[src/rtl/protocol_arbiter_seq_pkg.sv]
// Shared types and constants for the two-requester protocol arbiter/sequencer.
package protocol_arbiter_seq_pkg;

    localparam int unsigned ACK_TIMEOUT_DEF = 4;
    localparam int unsigned ABORT_LEN_DEF   = 2;

    localparam logic [1:0] E_IDLE  = 2'b00;
    localparam logic [1:0] E_START = 2'b01;
    localparam logic [1:0] E_OPA   = 2'b10;
    localparam logic [1:0] E_OPB   = 2'b11;
    localparam logic [1:0] Y_ACK   = 2'b01;

    typedef enum logic [2:0] {
        ST_IDLE,
        ST_START,
        ST_ACK,
        ST_CMD,
        ST_CHECK,
        ST_ABORT
    } state_e;

    // Command code seen by the slave is a pure function of state and latched op.
    function automatic logic [1:0] e_code(input state_e st, input logic op_b);
        case (st)
            ST_START, ST_ACK: e_code = E_START;
            ST_CMD:           e_code = op_b ? E_OPB : E_OPA;
            default:          e_code = E_IDLE;
        endcase
    endfunction

    function automatic logic [1:0] onehot2(input logic idx);
        onehot2 = idx ? 2'b10 : 2'b01;
    endfunction

endpackage

[src/rtl/protocol_arbiter_seq_if.sv]
// Requester and protocol-slave signal bundle for protocol_arbiter_seq.
interface protocol_arbiter_seq_if;
    logic [1:0] req;
    logic [1:0] cmd;
    logic [1:0] E;
    logic [1:0] Y;
    logic [1:0] gnt;
    logic [1:0] done;
    logic [1:0] err;
    logic       busy;
    logic [3:0] err_cnt;

    modport slave  (input  req, cmd, Y, output E, gnt, done, err, busy, err_cnt);
    modport master (output req, cmd, Y, input  E, gnt, done, err, busy, err_cnt);
endinterface

[src/rtl/protocol_arbiter_seq_rr.sv]
// Two-requester round-robin arbiter; pointer hands priority to the non-owner on advance.
module rr_arb2 (
    input  logic       clk,
    input  logic       rst_n,
    input  logic [1:0] req,
    input  logic       advance,
    input  logic       owner,
    output logic       winner,
    output logic       valid
);

    logic ptr_q, ptr_d;

    always_comb begin
        ptr_d = ptr_q;
        if (advance) ptr_d = ~owner;
    end

    always_ff @(posedge clk or negedge rst_n) begin
        if (!rst_n) ptr_q <= 1'b0;
        else        ptr_q <= ptr_d;
    end

    // A lone requester wins outright; the pointer only breaks ties.
    always_comb begin
        winner = ptr_q;
        if (req == 2'b01)      winner = 1'b0;
        else if (req == 2'b10) winner = 1'b1;
    end

    assign valid = |req;

endmodule

[src/rtl/protocol_arbiter_seq.sv]
// Arbitrates two requesters onto a START/ACK/CMD/CHECK protocol slave with timeout and abort.
module protocol_arbiter_seq
    import protocol_arbiter_seq_pkg::*;
#(
    parameter int unsigned ACK_TIMEOUT = ACK_TIMEOUT_DEF,
    parameter int unsigned ABORT_LEN   = ABORT_LEN_DEF
) (
    input  logic                   clk,
    input  logic                   rst_n,
    protocol_arbiter_seq_if.slave  bus
);

    localparam int unsigned CNT_MAX = (ACK_TIMEOUT > ABORT_LEN) ? ACK_TIMEOUT : ABORT_LEN;
    localparam int unsigned CNT_W   = $clog2(CNT_MAX + 1);

    state_e             state_q, state_d;
    logic               owner_q, owner_d;
    logic               op_q, op_d;
    logic [CNT_W-1:0]   cnt_q, cnt_d;
    logic [1:0]         e_q, e_d;
    logic [1:0]         gnt_q, gnt_d;
    logic [1:0]         done_q, done_d;
    logic [1:0]         err_q, err_d;
    logic               busy_q, busy_d;
    logic [3:0]         err_cnt_q, err_cnt_d;
    logic               advance;
    logic               winner;
    logic               valid;

    rr_arb2 u_rr (
        .clk     (clk),
        .rst_n   (rst_n),
        .req     (bus.req),
        .advance (advance),
        .owner   (owner_q),
        .winner  (winner),
        .valid   (valid)
    );

    // Next-state, counters and next values of every registered output.
    always_comb begin
        state_d = state_q;
        owner_d = owner_q;
        op_d    = op_q;
        cnt_d   = cnt_q;
        done_d  = 2'b00;
        err_d   = 2'b00;
        advance = 1'b0;

        case (state_q)
            ST_IDLE: begin
                if (valid) begin
                    owner_d = winner;
                    op_d    = bus.cmd[winner];
                    state_d = ST_START;
                end
            end
            ST_START: begin
                cnt_d   = '0;
                state_d = ST_ACK;
            end
            ST_ACK: begin
                if (bus.Y == Y_ACK) begin
                    state_d = ST_CMD;
                end else if (cnt_q == CNT_W'(ACK_TIMEOUT - 1)) begin
                    cnt_d   = '0;
                    state_d = ST_ABORT;
                end else begin
                    cnt_d = cnt_q + CNT_W'(1);
                end
            end
            ST_CMD: state_d = ST_CHECK;
            ST_CHECK: begin
                if (bus.Y == e_code(ST_CMD, op_q)) begin
                    done_d  = onehot2(owner_q);
                    advance = 1'b1;
                    state_d = ST_IDLE;
                end else begin
                    cnt_d   = '0;
                    state_d = ST_ABORT;
                end
            end
            ST_ABORT: begin
                if (cnt_q == CNT_W'(ABORT_LEN - 1)) begin
                    err_d   = onehot2(owner_q);
                    advance = 1'b1;
                    state_d = ST_IDLE;
                end else begin
                    cnt_d = cnt_q + CNT_W'(1);
                end
            end
            default: state_d = ST_IDLE;
        endcase

        gnt_d     = (state_d == ST_IDLE) ? 2'b00 : onehot2(owner_d);
        e_d       = e_code(state_d, op_d);
        busy_d    = (state_d != ST_IDLE);
        err_cnt_d = err_cnt_q;
        if ((err_d != 2'b00) && (err_cnt_q != 4'hF)) err_cnt_d = err_cnt_q + 4'd1;
    end

    always_ff @(posedge clk or negedge rst_n) begin
        if (!rst_n) begin
            state_q   <= ST_IDLE;
            owner_q   <= 1'b0;
            op_q      <= 1'b0;
            cnt_q     <= '0;
            e_q       <= E_IDLE;
            gnt_q     <= 2'b00;
            done_q    <= 2'b00;
            err_q     <= 2'b00;
            busy_q    <= 1'b0;
            err_cnt_q <= 4'd0;
        end else begin
            state_q   <= state_d;
            owner_q   <= owner_d;
            op_q      <= op_d;
            cnt_q     <= cnt_d;
            e_q       <= e_d;
            gnt_q     <= gnt_d;
            done_q    <= done_d;
            err_q     <= err_d;
            busy_q    <= busy_d;
            err_cnt_q <= err_cnt_d;
        end
    end

    assign bus.E       = e_q;
    assign bus.gnt     = gnt_q;
    assign bus.done    = done_q;
    assign bus.err     = err_q;
    assign bus.busy    = busy_q;
    assign bus.err_cnt = err_cnt_q;

endmodule

[src/flat_wrapper.sv]
// flat-port wrapper written by rule: the top's interface ports become plain ports
module protocol_arbiter_seq_flat import protocol_arbiter_seq_pkg::*;
#(
    parameter int unsigned ACK_TIMEOUT = ACK_TIMEOUT_DEF,
    parameter int unsigned ABORT_LEN   = ABORT_LEN_DEF
)
  (clk, rst_n, bus_req, bus_cmd, bus_Y, bus_E, bus_gnt, bus_done, bus_err, bus_busy, bus_err_cnt);
  protocol_arbiter_seq_if bus_i ();
  input  logic clk;
  input  logic rst_n;
  input wire logic [$bits(bus_i.req)-1:0] bus_req;
  input wire logic [$bits(bus_i.cmd)-1:0] bus_cmd;
  input wire logic [$bits(bus_i.Y)-1:0] bus_Y;
  output wire logic [$bits(bus_i.E)-1:0] bus_E;
  output wire logic [$bits(bus_i.gnt)-1:0] bus_gnt;
  output wire logic [$bits(bus_i.done)-1:0] bus_done;
  output wire logic [$bits(bus_i.err)-1:0] bus_err;
  output wire logic [$bits(bus_i.busy)-1:0] bus_busy;
  output wire logic [$bits(bus_i.err_cnt)-1:0] bus_err_cnt;
  assign bus_i.req = bus_req;
  assign bus_i.cmd = bus_cmd;
  assign bus_i.Y = bus_Y;
  assign bus_E = bus_i.E;
  assign bus_gnt = bus_i.gnt;
  assign bus_done = bus_i.done;
  assign bus_err = bus_i.err;
  assign bus_busy = bus_i.busy;
  assign bus_err_cnt = bus_i.err_cnt;
  protocol_arbiter_seq #(.ACK_TIMEOUT(ACK_TIMEOUT), .ABORT_LEN(ABORT_LEN)) u_core (.clk(clk), .rst_n(rst_n), .bus(bus_i));
endmodule
[config.mk]
export PLATFORM = ihp-sg13g2
export DESIGN_NAME = protocol_arbiter_seq_flat
export DESIGN_NICKNAME = d
export VERILOG_FILES = /design/src/rtl/protocol_arbiter_seq_pkg.sv /design/src/rtl/protocol_arbiter_seq_if.sv /design/src/rtl/protocol_arbiter_seq_rr.sv /design/src/rtl/protocol_arbiter_seq.sv /design/src/flat_wrapper.sv
export SDC_FILE = /design/constraint.sdc
export NUM_CORES = 1
export LEC_CHECK = 0
export ABC_AREA = 1
export BUFFER_PORTS_ARGS = -buffer_cell sg13g2_buf_2
export CORE_MARGIN = 24
export CORE_UTILIZATION = 40
export DETAILED_ROUTE_END_ITERATION = 8
export HOLD_SLACK_MARGIN = 0.08
export MAX_ROUTING_LAYER = Metal4
export PLACE_DENSITY = 0.6
export REMOVE_ABC_BUFFERS = 1
export SETUP_SLACK_MARGIN = 0.2
export SYNTH_ARGS = -nofsm -noshare
export SYNTH_HDL_FRONTEND = slang
export SYNTH_SLANG_ARGS = --single-unit
[constraint.sdc]
create_clock -name clk -period 1.1 [get_ports clk]
set_input_delay 0.055 -clock clk [delete_from_list [all_inputs] [get_ports clk]]
set_output_delay 0.055 -clock clk [all_outputs]
set_load 0.02 [all_outputs]
Word-level counts from Yosys, hierarchy flattened
Index checks and enable logic that the tools add are counted. W data, S select, Z words.

Bits in registers: 22. Bits of input ports: 8. Output and inout port bits: 13.

Add/subtract/negate cells: 2. Magnitude comparators: 1. Eq/ne operators: 18. Muxes and demuxes: 32. Bitwise logic cells: 1. Reduce and logical (&&, ||, !) cells: 9.

Operator list (count): $mux W3 (9); $pmux W3 S6 (1); $eq A3 B2 Y1 const B (5); $mux W2 (7); $mux W1 (12); $pmux W3 S4 (1); $eq A3 B1 Y1 const B (3); $eq A3 B3 Y1 const B (2); $logic_not A3 Y1 (2); $ne A2 B2 Y1 const B (3); $add A4 B1 Y4 const B (1); $eq A2 B1 Y1 const B (2); $ne A4 B4 Y1 const B (1); $pmux W2 S2 (1); $reduce_and A4 Y1 (1); $reduce_bool A4 Y1 (1); $reduce_or A2 Y1 (2); $add A3 B1 Y3 const B (1); $reduce_bool A3 Y1 (1); $eq A2 B2 Y1 (1); $eq A2 B2 Y1 const B (1); $lt A1 B2 Y1 const B (1); $pmux W1 S2 (1); $reduce_bool A2 Y1 (1); other kinds (2) (2).

Longest topological paths before layout
Gate-level depths: netlist of the first run.

Depth after elaboration: 9. Gate-level depth with buffers: 10. Depth with buffers taken out: 10.

By module
Synthesis of the first run repeated with hierarchy kept, for this count alone.

Cell total of the unflattened synthesis: 119. Area total of the unflattened synthesis: 1908.7 µm².

Modules (own cells, without submodules): protocol_arbiter_seq (instances 1, cells each 112, area each 1794.4 µm², seq. area each 1028.8 µm²); rr_arb2 (instances 1, cells each 7, area each 114.3 µm², seq. area each 49.0 µm²).

Worst setup path before layout of the first run
Ideal clock, no wire load.

Kind: flip-flop to flip-flop. From: register u_core.cnt_q[0]. To: register u_core.cnt_q[0]. Setup time: 0.120 ns. Arrival: 0.757 ns. Data required time: 0.980 ns. Setup slack: 0.223 ns. Cell stages (with the launch flop): 10. Buffers on the path: 0. Clock period less this slack: 0.877 ns. Cell sequence: dfrbpq_1 > inv_2 > nor3_2 > nor2_1 > a21oi_2 > nand2_2 > nand2_2 > nand2_2 > nand2_1 > nand2_1.

Longest elaborated chain between the ends: 4. Elaborated cells between the ends (all ways): 9. Those cells by class: 1 x add/sub; 3 x eq/ne; 4 x mux; 1 x reduce/logical.

RTL lines: from (decl) (RTL line protocol_arbiter_seq.sv:19) `logic [CNT_W-1:0] cnt_q, cnt_d;`; from (signal assigned) (RTL line protocol_arbiter_seq.sv:118) `cnt_q <= cnt_d;`; $add A3 B1 Y3 or $eq A3 B2 Y1 (tied branches) (RTL line protocol_arbiter_seq.sv:69, protocol_arbiter_seq.sv:89, protocol_arbiter_seq.sv:65); $mux W3 (RTL line protocol_arbiter_seq.sv:65) `end else if (cnt_q == CNT_W'(ACK_TIMEOUT - 1)) begin`; $mux W3 (RTL line protocol_arbiter_seq.sv:63) `if (bus.Y == Y_ACK) begin`; $pmux W3 S4 (RTL line protocol_arbiter_seq.sv:50) `case (state_q)`.

Several ways; a longest one is shown, not always the timed one. The select of a mux whose other input is x is not followed. A chain may end at the register's enable or synchronous reset.

Worst setup path after layout of the first run
From: register u_core.state_q[0]. To: register u_core.cnt_q[2].

Longest elaborated chain between the ends: 3. Elaborated cells between the ends (all ways): 10. Those cells by class: 7 x eq/ne; 1 x mux; 2 x reduce/logical.

RTL lines: from (decl) (RTL line protocol_arbiter_seq.sv:16) `state_e state_q, state_d;`; from (signal assigned) (RTL line protocol_arbiter_seq.sv:115) `state_q <= state_d;`; $eq A3 B3 Y1 (tied with other cells) (RTL line protocol_arbiter_seq.sv:50); $ne A2 B2 Y1 (no source line) or $reduce_bool A4 Y1 (tied branches); $reduce_and A4 Y1 (no source line).

Several ways; a longest one is shown, not always the timed one.

==> impl_results.md, run 1 <==
- Worst-Skew Late Latency: ~0.21 ns
- Final-report max-slew violation count: 0
- Fillcell total: ~260
- Syn Inst Count: between 100 and 150
- Mapped cell area: 1911 um^2
- Global route overflow: 0
- Rows: 17
- RSZ-0062 raised after global routing: true
- Crit-path max FO: 5
- Fmax: roughly 1.1 GHz
- Slew HR: 0.9056
- Tcrit/Tclk final: 0.8587
- Pre-CTS WS: between 0.07 and 0.08 ns
- Critical R2R Capture: u_core.cnt_q[2]
- Root Driver: buf_2
- Worst r2r src: u_core.state_q[0]
- Final setup margin: between 0.15 and 0.2 ns
- Final ANT Viol Nets: 0
- Capture point of the critical path: u_core.cnt_q[2]
- Crit path launch type: register
- Critical path class: reg2reg
- Syn avg cell area: roughly 16 um^2
- Synth top area cells: dfrbpq_1 56%, nand2_1 10%, nor2_1 5.3%, inv_1 3.4%, nand2_2 3.4%
- Die Span X: ~120 um
- Drc violations: 0
- LEAKAGE: 133.8 nW
- Placer Congestion: slightly above 0.6
- CP Capture Type: register
- HPWL Detailed: ~2500 um
- CP max stage cell: dfrbpq_2
- Worst Skew: approximately 0.016 ns
- DRT Wirelength: roughly 3300 um
- Cell depth of the worst min-delay path: 4
- Clock transition at path regs: 0.08 ns
- DR WL/cell: roughly 19 um
- TritonCTS buffer count: 5
- Metal2 WL: roughly 2000 um
- Max-fanout violation count: 0
- Yosys top cell area share: 0.5641
- R2r worst-path depth: 10
- Crit path cell chain: inv_2 > nor2_2 > nand2_2 > nor2_2 > a21oi_2 > nand2_2 > nand2_2 > nand2_2 > nand2_1 > nand2_1
- Die Ht: about 120 um
- Period minus WS final: 0.9446 ns
- Metal3 WL: between 1000 and 1500 um
- Max layer used: Metal4
- Final Hold Fails: 0
- Vias in the first global route: ~930
- WL Metal4: around 33 um
- Gr usage total: 0.05199
- Wire length of the first global-routing pass: around 5600 um
- Post-DR vias/cell: 5.081
- Via Count: between 800 and 900
- Status: finished, final reports clean
- Yosys top cell by area: dfrbpq_1
- Yosys Warn Count: 1
- Largest net degree at the start of global routing: 9
- Max incr delay on CP: 0.23 ns
- Sequential area share after synthesis: 0.5641
- Flop2flop setup slack: about 0.16 ns
- CTS H-tree depth: 2
- Crit. Startpoint: u_core.state_q[0]
- Cell mode on critical path: nand2_2
- Flops & latches, synth: 22
- Detailed Route Iter0 Violations: 32
- Yosys cell types: 19
- Maximum clock path buffer count: 2
- CORE AREA: about 4400 um^2
- Diode count: 0
- Power per cell area: roughly 1100 nW/um^2
- Min-Delay Path Class: in2reg
- Max-cap violations: 0
- Initial Util: 0.4332
- Tapcells: 0
- IO Pins: 21
- Fraction of layout cells with a size suffix above 1: 0.4162
- Fin nets: between 150 and 200
- Crit path DAT: around 1.0 ns
- Die area: 13710 um^2
- Setup TNS: 0 ns
- Maximum vdd ir drop: ~24 mV
- CTS tree: done
- Drt pass-1 iters: 4
- Initial antenna violation count: 0
- Worst slew pin tran: between 0.2 and 0.25 ns
- Setup violators final: 0
- Clk sinks: 22
- Port Buffers: 20
- Area Overhead vs Synth: 27.07%
- Required @ worst endpoint: 1.19 ns
-- worst max-delay path, delay by kind of cell (launching register included) --
family	cells	cell delay, ns
DFF	1	0.23
AOI/OAI and AO/OA	1	0.04
buffers and inverters	1	0.04
and+or+nand+nor	8	0.52
-- layout make-up --
cell class	count	area (um^2)	area share
repair buffers	46	388.3	0.1599
clock inverters	2	10.89	0.004484
multi-input cells	81	782.0	0.3221
inverters	17	110.7	0.04559
clock buffers	5	45.36	0.01868
flip-flops and latches	22	1090	0.4492
-- how the worst min path moves through the flow --
stage                from                  to
2_1_floorplan       rst_n     u_core.bus.E[0]
3_3_place_gp     bus_Y[1]  u_core.bus.done[1]
3_5_place_dp     bus_Y[1]  u_core.bus.done[1]
4_1_cts             rst_n   u_core.state_q[1]
5_1_grt        bus_req[0]      u_core.owner_q
6_report       bus_req[0]      u_core.owner_q
-- per-stage QoR --
stage	power (mW)	instances	hold slack (ns)	util	instance area [um^2]
6_report	2.736	173	0.1579	0.5504	2428
2_1_floorplan	2.057	120	0.1520	-	1911
3_5_place_dp	2.284	142	0.2867	0.4776	2107
4_1_cts	2.682	165	0.08834	0.5265	2322
5_1_grt	2.917	173	0.1549	0.5504	2428
3_3_place_gp	2.275	142	0.2804	0.4776	2107
-- cell families (layout without fill, tap and decap cells) --
group,count (synthesis),count (layout),synth area share
AOI/OAI and AO/OA,10,10,0.05603
xor gates and xnor gates,3,3,0.02279
buffers and inverters,17,70,0.05508
DFF,22,22,0.5641
and+or+nand+nor,68,68,0.3020
-- per-layer routing --
layer / GRT usage / vias to the layer above
Metal3: 0.05776 / 10
Metal5: - / -
Metal1: - / 497
Metal2: 0.09645 / 372
Metal4: 0 / 0
-- state kept, by name, summed over array words and instances, names as in the netlist --
| register | flops |
|---|---|
| u_core.bus.err | 2 |
| u_core.bus.done | 2 |
| u_core.bus.busy | 1 |
| u_core.cnt_q | 3 |
| u_core.op_q | 1 |
| u_core.state_q | 3 |
| u_core.bus.E | 2 |
| u_core.u_rr.ptr_q | 1 |
| u_core.owner_q | 1 |
| u_core.bus.gnt | 2 |
| u_core.bus.err_cnt | 4 |
-- Yosys cell counts --
master     n
a21oi_1    3
a21oi_2    3
dfrbpq_1  22
inv_1     12
inv_2      4
inv_4      1
nand2_1   27
nand2_2    6
nand2b_1   3
nand3_1    7
nand4_1    1
nor2_1    14
nor2_2     4
nor2b_1    2
nor3_1     2
nor3_2     2
o21ai_1    4
xnor2_1    2
xor2_1     1
-- power by group --
group | total [mW] | internal [mW] | switching, mW
clock network | 0.262 | 0.0962 | 0.166
registers | 1.55 | 1.43 | 0.117
logic | 0.924 | 0.392 | 0.532
-- timing repair --
| item | 4_1_cts | 5_1_grt |
|---|---|---|
| setup endpoints to repair | 10 | 17 |
| pin swaps | 5 | 9 |
| gates cloned | 0 | 0 |
| endpoints found under the hold margin | 0 | 4 |
| resized for setup | 13 | 13 |
| hold buffers | 0 | 1 |
| setup buffers | 16 | 7 |
-- placed cells by master, fill, tap and decap left out, drive strengths merged --
cell	synthesis	final
buf	0	50
nand2	33	33
dfrbpq	22	22
inv	17	19
nor2	18	18
nand3	7	7
a21oi	6	6
o21ai	4	4
nor3	4	4
nand2b	3	3
xnor2	2	2
nor2b	2	2
xor2	1	1
nand4	1	1
dlygate4sd3	0	1
(Power assumes the default switching activity.)
==> run 2, diff against run 1 <==
SYNTH_HIERARCHICAL = 1   (was default)
==> run 2 against run 1 <==
Via count grew 19%. Global-route usage grew 0.33 points. Die area is essentially flat. Total power grew 3.5%. Sequential share of layout area shrank 2.1 points. Critical path type unchanged. Critical endpoint is now u_core/cnt_q[0].
==> impl_results.md, run 2 <==
- Count leader, synth: dfrbpq_1
- Max-fanout violation count: 0 (unchanged)
- Slew HR: 0.9159 (+0.01036)
- Largest net degree at the start of global routing: 9 (unchanged)
- Clk sinks: 22 (unchanged)
- Post-DR vias/cell: 5.578 (+9.8%)
- Worst-Skew Late Latency: 0.20 ns (about the same)
- Worst slew pin tran: 0.2108 ns (-0.02597 ns)
- Period minus WS final: 1.041 ns (+0.09656 ns)
- Maximum clock path buffer count: 2 (unchanged)
- Syn avg cell area: 16.04 um^2 (+0.74%)
- Port Buffers: 20 (unchanged)
- Max-cap violations: 0 (unchanged)
- CTS H-tree depth: 2 (unchanged)
- Via Count: 1043 (+19%)
- Drc violations: 0 (unchanged)
- Clock transition at path regs: 0.06 ns (-0.02 ns)
- Root Driver: buf_2
- Sequential area share after synthesis: 0.5646 (about the same)
- Compound-Gate Fraction of Synth Area: 0.08650 (+0.03047)
- Initial Util: 0.4327 (about the same)
- Fin nets: 195 (+7.7%)
- Final-report max-slew violation count: 0 (unchanged)
- Fmax: 0.9605 GHz (-9.3%)
- TritonCTS buffer count: 5 (unchanged)
- Yosys Warn Count: 5 (+4)
- Setup violators final: 0 (unchanged)
- Yosys top cell by area: dfrbpq_1
- Synth cell count leaders: 22 x dfrbpq_1, 18 x nand2_1, 17 x inv_1
- RSZ-0062 raised after global routing: true
- Final ANT Viol Nets: 0 (unchanged)
- Worst Skew: 0.008337 ns (-0.007720 ns)
- Detailed Route Iter0 Violations: 117 (+270%)
- Vias in the first global route: 967 (+4.3%)
- Crit path DAT: 1.12 ns (+0.09 ns)
- Mapped cell area: 1909 um^2 (about the same)
- Status: finished, final reports clean
- Min-Delay Path Class: in2async
- Critical path class: reg2reg
- Die area: 13710 um^2 (about the same)
- Die Ht: 117.1 um (about the same)
- Yosys top cell area share: 0.5646 (about the same)
- Largest family of logic cells by synthesized area: simple AND/OR/NAND/NOR gates
- Crit-path max FO: 5 (unchanged)
- DRT Wirelength: 4155 um (+24%)
- Crit path cell chain: inv_4 > nand3_1 > buf_1 > nand2_2 > nand2_2 > nand4_1 > nand2_2 > nand2_2 > nand2_1 > nand2_1
- Max incr delay on CP: 0.21 ns (-0.02 ns)
- Drt pass-1 iters: 4 (unchanged)
- Fraction of layout cells with a size suffix above 1: 0.4064 (-0.009768)
- Post-route cell area: 2544 um^2 (+4.8%)
- Crit path launch type: register
- Leading cell type in the layout, fill and taps excluded: buf_1
- Initial antenna violation count: 0 (unchanged)
- Post-synth top flop: dfrbpq_1
- Die Span X: 117.1 um (about the same)
- CP Capture Type: register
- Yosys cell types: 23 (+4)
- Final Hold Fails: 0 (unchanged)
- Gr usage total: 0.05527 (+0.003275)
- XOR/XNOR Fraction of Synth Area: 0.01521 (-0.007583)
- Tapcells: 0 (unchanged)
- Tcrit/Tclk final: 0.9465 (+0.08778)
- Global route overflow: 0 (unchanged)
- HPWL Detailed: 2677 um (+6.2%)
- Flops & latches, synth: 22 (unchanged)
- Cell mode on critical path: nand2_2
- Area Overhead vs Synth: 33.27%
- Maximum vdd ir drop: 13.88 mV (-41%)
- Most frequent cells in the layout: 37 x buf_1, 29 x buf_2, 16 x dfrbpq_1
- IO Pins: 21 (unchanged)
- CORE AREA: 4411 um^2 (unchanged)
- Simple-Gate Fraction of Synth Area: 0.2548 (-0.04724)
- Power per cell area: 1113 nW/um^2 (-1.2%)
- Required @ worst endpoint: 1.18 ns (about the same)
- Number of flip-flops in the largest register: 4 (unchanged)
- Synth top area cells: dfrbpq_1 56%, nand2_1 6.8%, inv_1 4.8%, nor2_1 4.2%, o21ai_1 3.8%
- Placer Congestion: 0.6112 (+1.1%)
- Setup TNS: 0 ns (unchanged)
- DR WL/cell: 22.22 um (+15%)
- Wire length of the first global-routing pass: 5990 um (+7.1%)
- CTS tree: done
- CP max stage cell: dfrbpq_2
- Placed inst area: 2126 um^2 (+0.95%)
- Diode count: 0 (unchanged)
- Syn Inst Count: 119 (-0.83%)
- Post-synthesis mux area share: 0.009506 (+0.009506)
- Overall Power: 2.832 mW (+3.5%)
- Rows: 17 (unchanged)
- LEAKAGE: 132.8 nW (-0.77%)
==> run 2: final cells by class <==
cell class | count | area, um^2
flip-flops and latches | 22 | 1089
repair buffers | 61 | 486.3
fillers | 235 | 1867
inverters | 22 | 143.3
multi-input cells | 75 | 769.3
clock inverters | 2 | 10.89
clock buffers | 5 | 45.36
==> run 2: routing by layer <==
metal	routed length, um	vias to the layer above	GRT usage
Metal3	1594	53	0.05543
Metal5	0	-	-
Metal2	2351	464	0.1083
Metal4	209	0	0.002030
Metal1	-	526	-
==> run 2: worst paths after layout <==
kind | from | slack [ns] | cells past startpoint | endpoint
worst max-delay path | u_core/cnt_q[2] | 0.06 | 10 | u_core/cnt_q[0]
worst min-delay path | rst_n | 0.11 | 1 | u_core/cnt_q[1]
worst max register to register | u_core/cnt_q[2] | 0.06 | 10 | u_core/cnt_q[0]
worst min register to register | u_core/owner_q | 0.30 | 1 | u_core/bus.err[0]
max in group asynchronous | rst_n | 0.75 | 2 | u_core/owner_q
min in group clk | bus_cmd[0] | 0.17 | 4 | u_core/op_q
==> run 2: cells by family (layout without fill, tap and decap cells) <==
kind of cell / count (synthesis) / in the layout
buffers and inverters: 22 / 90
xor gates and xnor gates: 2 / 2
AOI/OAI and AO/OA: 16 / 16
muxes: 1 / 1
and+or+nand+nor: 56 / 56
DFF: 22 / 22
==> run 2: timing repair <==
item	CTS	global route
setup endpoints to repair	14	18
hold buffers	0	0
resized for setup	15	18
pin swaps	8	12
gates cloned	0	0
endpoints found under the hold margin	0	0
setup buffers	19	17
==> run 2: power by group <==
part / internal [mW] / total [mW] / switching, mW
registers: 1.42 / 1.54 / 0.116
logic: 0.418 / 1.03 / 0.613
clock network: 0.0964 / 0.264 / 0.167
total: 1.94 / 2.83 / 0.897
==> run 2: worst max-delay path: cells and delay by family (launching register included) <==
kind,cells,cell delay (ns)
AND/OR/NAND/NOR,8,0.59
flip-flops,1,0.21
buffers and inverters,2,0.13
==> run 2: per-stage QoR <==
step           setup slack (ns)  hold WS [ns]  cells    util
5_1_grt                -0.01088       0.09423    187  0.5767
2_1_floorplan            0.1670        0.1520    119       -
3_5_place_dp           -0.01956        0.2723    144  0.4821
3_3_place_gp           -0.01022        0.2731    144  0.4821
4_1_cts                  0.1268        0.1030    170  0.5348
6_report                0.05888        0.1050    187  0.5767
==> run 3, diff against run 2 <==
PLACE_DENSITY = 0.62   (was 0.6)
clock period = 0.9 ns   (was 1.1 ns; I/O delays follow)
==> run 3 against run 2 <==
Largest power group unchanged. Design area increased by 6.7%. Clock power increased by 25%. The run now ends with setup timing unresolved. Fmax decreased by 10%.
==> impl_results.md, run 3 (synthesis gave the netlist of run 2 again) <==
- Status: complete, but fails checks
- Failing checks: setup timing
- LEAKAGE: 120.9 nW (-9.0%)
- Die area: 13710 um^2 (unchanged)
- IO Pins: 21 (unchanged)
- Placed inst area: 2324 um^2 (+9.3%)
- Period minus WS final: 1.161 ns (+0.1199 ns)
- Maximum vdd ir drop: 8.355 mV (-40%)
- Slew HR: 0.9126 (-0.003306)
- Crit path DAT: 1.25 ns (+0.13 ns)
- Tcrit/Tclk final: 1.290 (+0.3436)
- Largest net degree at the start of global routing: 9 (unchanged)
- Vias in the first global route: 1017 (+5.2%)
- Crit. Startpoint: u_core/cnt_q[1]
- DP Cell Count: 171 (+19%)
- Required @ worst endpoint: 0.99 ns (-0.19 ns)
- Tapcells: 0 (unchanged)
- Final-report max-slew violation count: 0 (unchanged)
- Rows: 17 (unchanged)
- Post-DR vias/cell: 5.263 (-5.6%)
- Drt pass-1 iters: 4 (unchanged)
- Critical path class: reg2reg
- Worst slew pin tran: 0.2190 ns (+0.008291 ns)
- Initial antenna violation count: 0 (unchanged)
- Switching share of total power: 0.3198 (+0.003165)
- Leading cell type in the layout, fill and taps excluded: buf_1
- Final ANT Viol Nets: 0 (unchanged)
- Wire length of the first global-routing pass: 6386 um (+6.6%)
- Clock power frac: 0.090 (-0.003)
- Maximum clock path buffer count: 2 (unchanged)
- Final Hold Fails: 0 (unchanged)
- Fin nets: 213 (+9.2%)
- Die Ht: 117.1 um (unchanged)
- Worst r2r src: u_core/cnt_q[1]
- Via Count: 1079 (+3.5%)
- Crit-path max FO: 5 (unchanged)
- Hold WS: 0.1866 ns (+0.08162 ns)
- Area Overhead vs Synth: 42.21%
- HPWL Detailed: 2804 um (+4.7%)
- Die Span X: 117.1 um (unchanged)
- Initial Util: 0.4327 (unchanged)
- Global route overflow: 0 (unchanged)
- Seq pwr share: 0.513 (-0.030)
- Flop2flop setup slack: -0.26 ns (-0.32 ns)
- Critical R2R Capture: u_core/cnt_q[2]
- CTS tree: done
- Capture point of the critical path: u_core/cnt_q[2]
- Final setup margin: -0.2611 ns (-0.3199 ns)
- Combinational group share of total power: 0.397 (+0.033)
- Setup violators final: 15 (+15)
- Crit path launch type: register
- Clock transition at path regs: 0.07 ns (about the same)
- Total internal power: 2.495 mW (+29%)
- R2r worst-path depth: 9 (-1)
- CTS H-tree depth: 2 (unchanged)
- Setup TNS: -1.664 ns (-1.664 ns)
- Clk sinks: 22 (unchanged)
- Placer Congestion: 0.6251 (+2.3%)
- Post-route cell area: 2714 um^2 (+6.7%)
- Number of flip-flops in the largest register: 4 (unchanged)
- DRT Wirelength: 4322 um (+4.0%)
- Fraction of layout cells with a size suffix above 1: 0.4244 (+0.01797)
- TritonCTS buffer count: 5 (unchanged)
- Non-filler instance count after layout: 205 (+9.6%)
- CORE AREA: 4411 um^2 (unchanged)
- Max-fanout violation count: 0 (unchanged)
- RSZ-0062 raised after global routing: true
- Gr usage total: 0.05834 (+0.003070)
- Root Driver: buf_2
- Most frequent cells in the layout: 49 x buf_1, 34 x buf_2, 16 x inv_1, 16 x nand2_2, 15 x dfrbpq_1
- Port Buffers: 20 (unchanged)
- Worst Skew: 0.01267 ns (+0.004333 ns)
- Power per cell area: 1351 nW/um^2 (+21%)
- Min-Delay Path Class: in2async
- Fmax: 0.8613 GHz (-10%)
- Net Sw Power: 1.173 mW (+31%)
- Max-cap violations: 0 (unchanged)
- Drc violations: 0 (unchanged)
- Worst-Skew Late Latency: 0.20 ns (about the same)
- DR WL/cell: 21.08 um (-5.1%)
- Diode count: 0 (unchanged)
- CP Capture Type: register
- Detailed Route Iter0 Violations: 52 (-56%)
run 3: changes by cell type in the layout (fill, tap and decap cells not counted), sizes merged:
| cell | change |
|---|---|
| buf | +17 |
| dlygate4sd3 | +1 |
run 3: cell type report:
class                           instances  area [um^2]
Multi-Input combinational cell         75        791.1
Sequential cell                        22         1090
Clock inverter                          2        10.89
Clock buffer                            5        45.36
Timing Repair Buffer                   79        635.0
Inverter                               22        141.5
Fill cell                             242         1696
run 3: worst min path at each step:
stage	end	depth (start not counted)
6_report	u_core/op_q	2
5_1_grt	u_core/op_q	2
4_1_cts	u_core/state_q[0]	4
3_5_place_dp	u_core/bus.E[1]	1
3_3_place_gp	u_core/cnt_q[1]	1
2_1_floorplan	u_core/bus.E[0]	0
run 3: metal layers:
| metal | part of all wire | wire, um | GRT usage |
|---|---|---|---|
| Metal5 | 0 | 0 | - |
| Metal4 | 0.050 | 215 | 0 |
| Metal3 | 0.39 | 1686 | 0.06553 |
| Metal2 | 0.56 | 2420 | 0.1073 |
run 3: through the flow:
stage               worst slack, ns  power [mW]  utilization
detailed placement          -0.1082       2.926       0.5269
CTS                        -0.09018       3.392       0.5681
global route                -0.3172       3.889       0.6154
floorplan                  -0.03299       2.487            -
finish                      -0.2611       3.668       0.6154
global placement           -0.07055       2.907       0.5269
run 3: power by group through the flow:
stage | logic, mW | registers, mW | clock network (mW)
6_report | 1.45 | 1.88 | 0.331
3_5_place_dp | 1.05 | 1.88 | 0
4_1_cts | 1.18 | 1.86 | 0.350
3_3_place_gp | 1.03 | 1.88 | 0
2_1_floorplan | 0.548 | 1.94 | 0
5_1_grt | 1.59 | 1.90 | 0.391
run 3: repair_timing:
action	in CTS	in global routing
setup buffers	12	14
setup endpoints to repair	22	22
pin swaps	5	16
endpoints found under the hold margin	3	0
hold buffers	1	0
gates resized for setup	9	33
run 3: worst max-delay path: stages, from the launching register on:
cell and delay (ns):
dfrbpq_2 0.22, inv_2 0.04, nand3_1 0.13, nand2_2 0.07, nand4_1 0.11, buf_2 0.12
nand2_2 0.06, buf_1 0.09, nand3_1 0.13, nand2_2 0.07
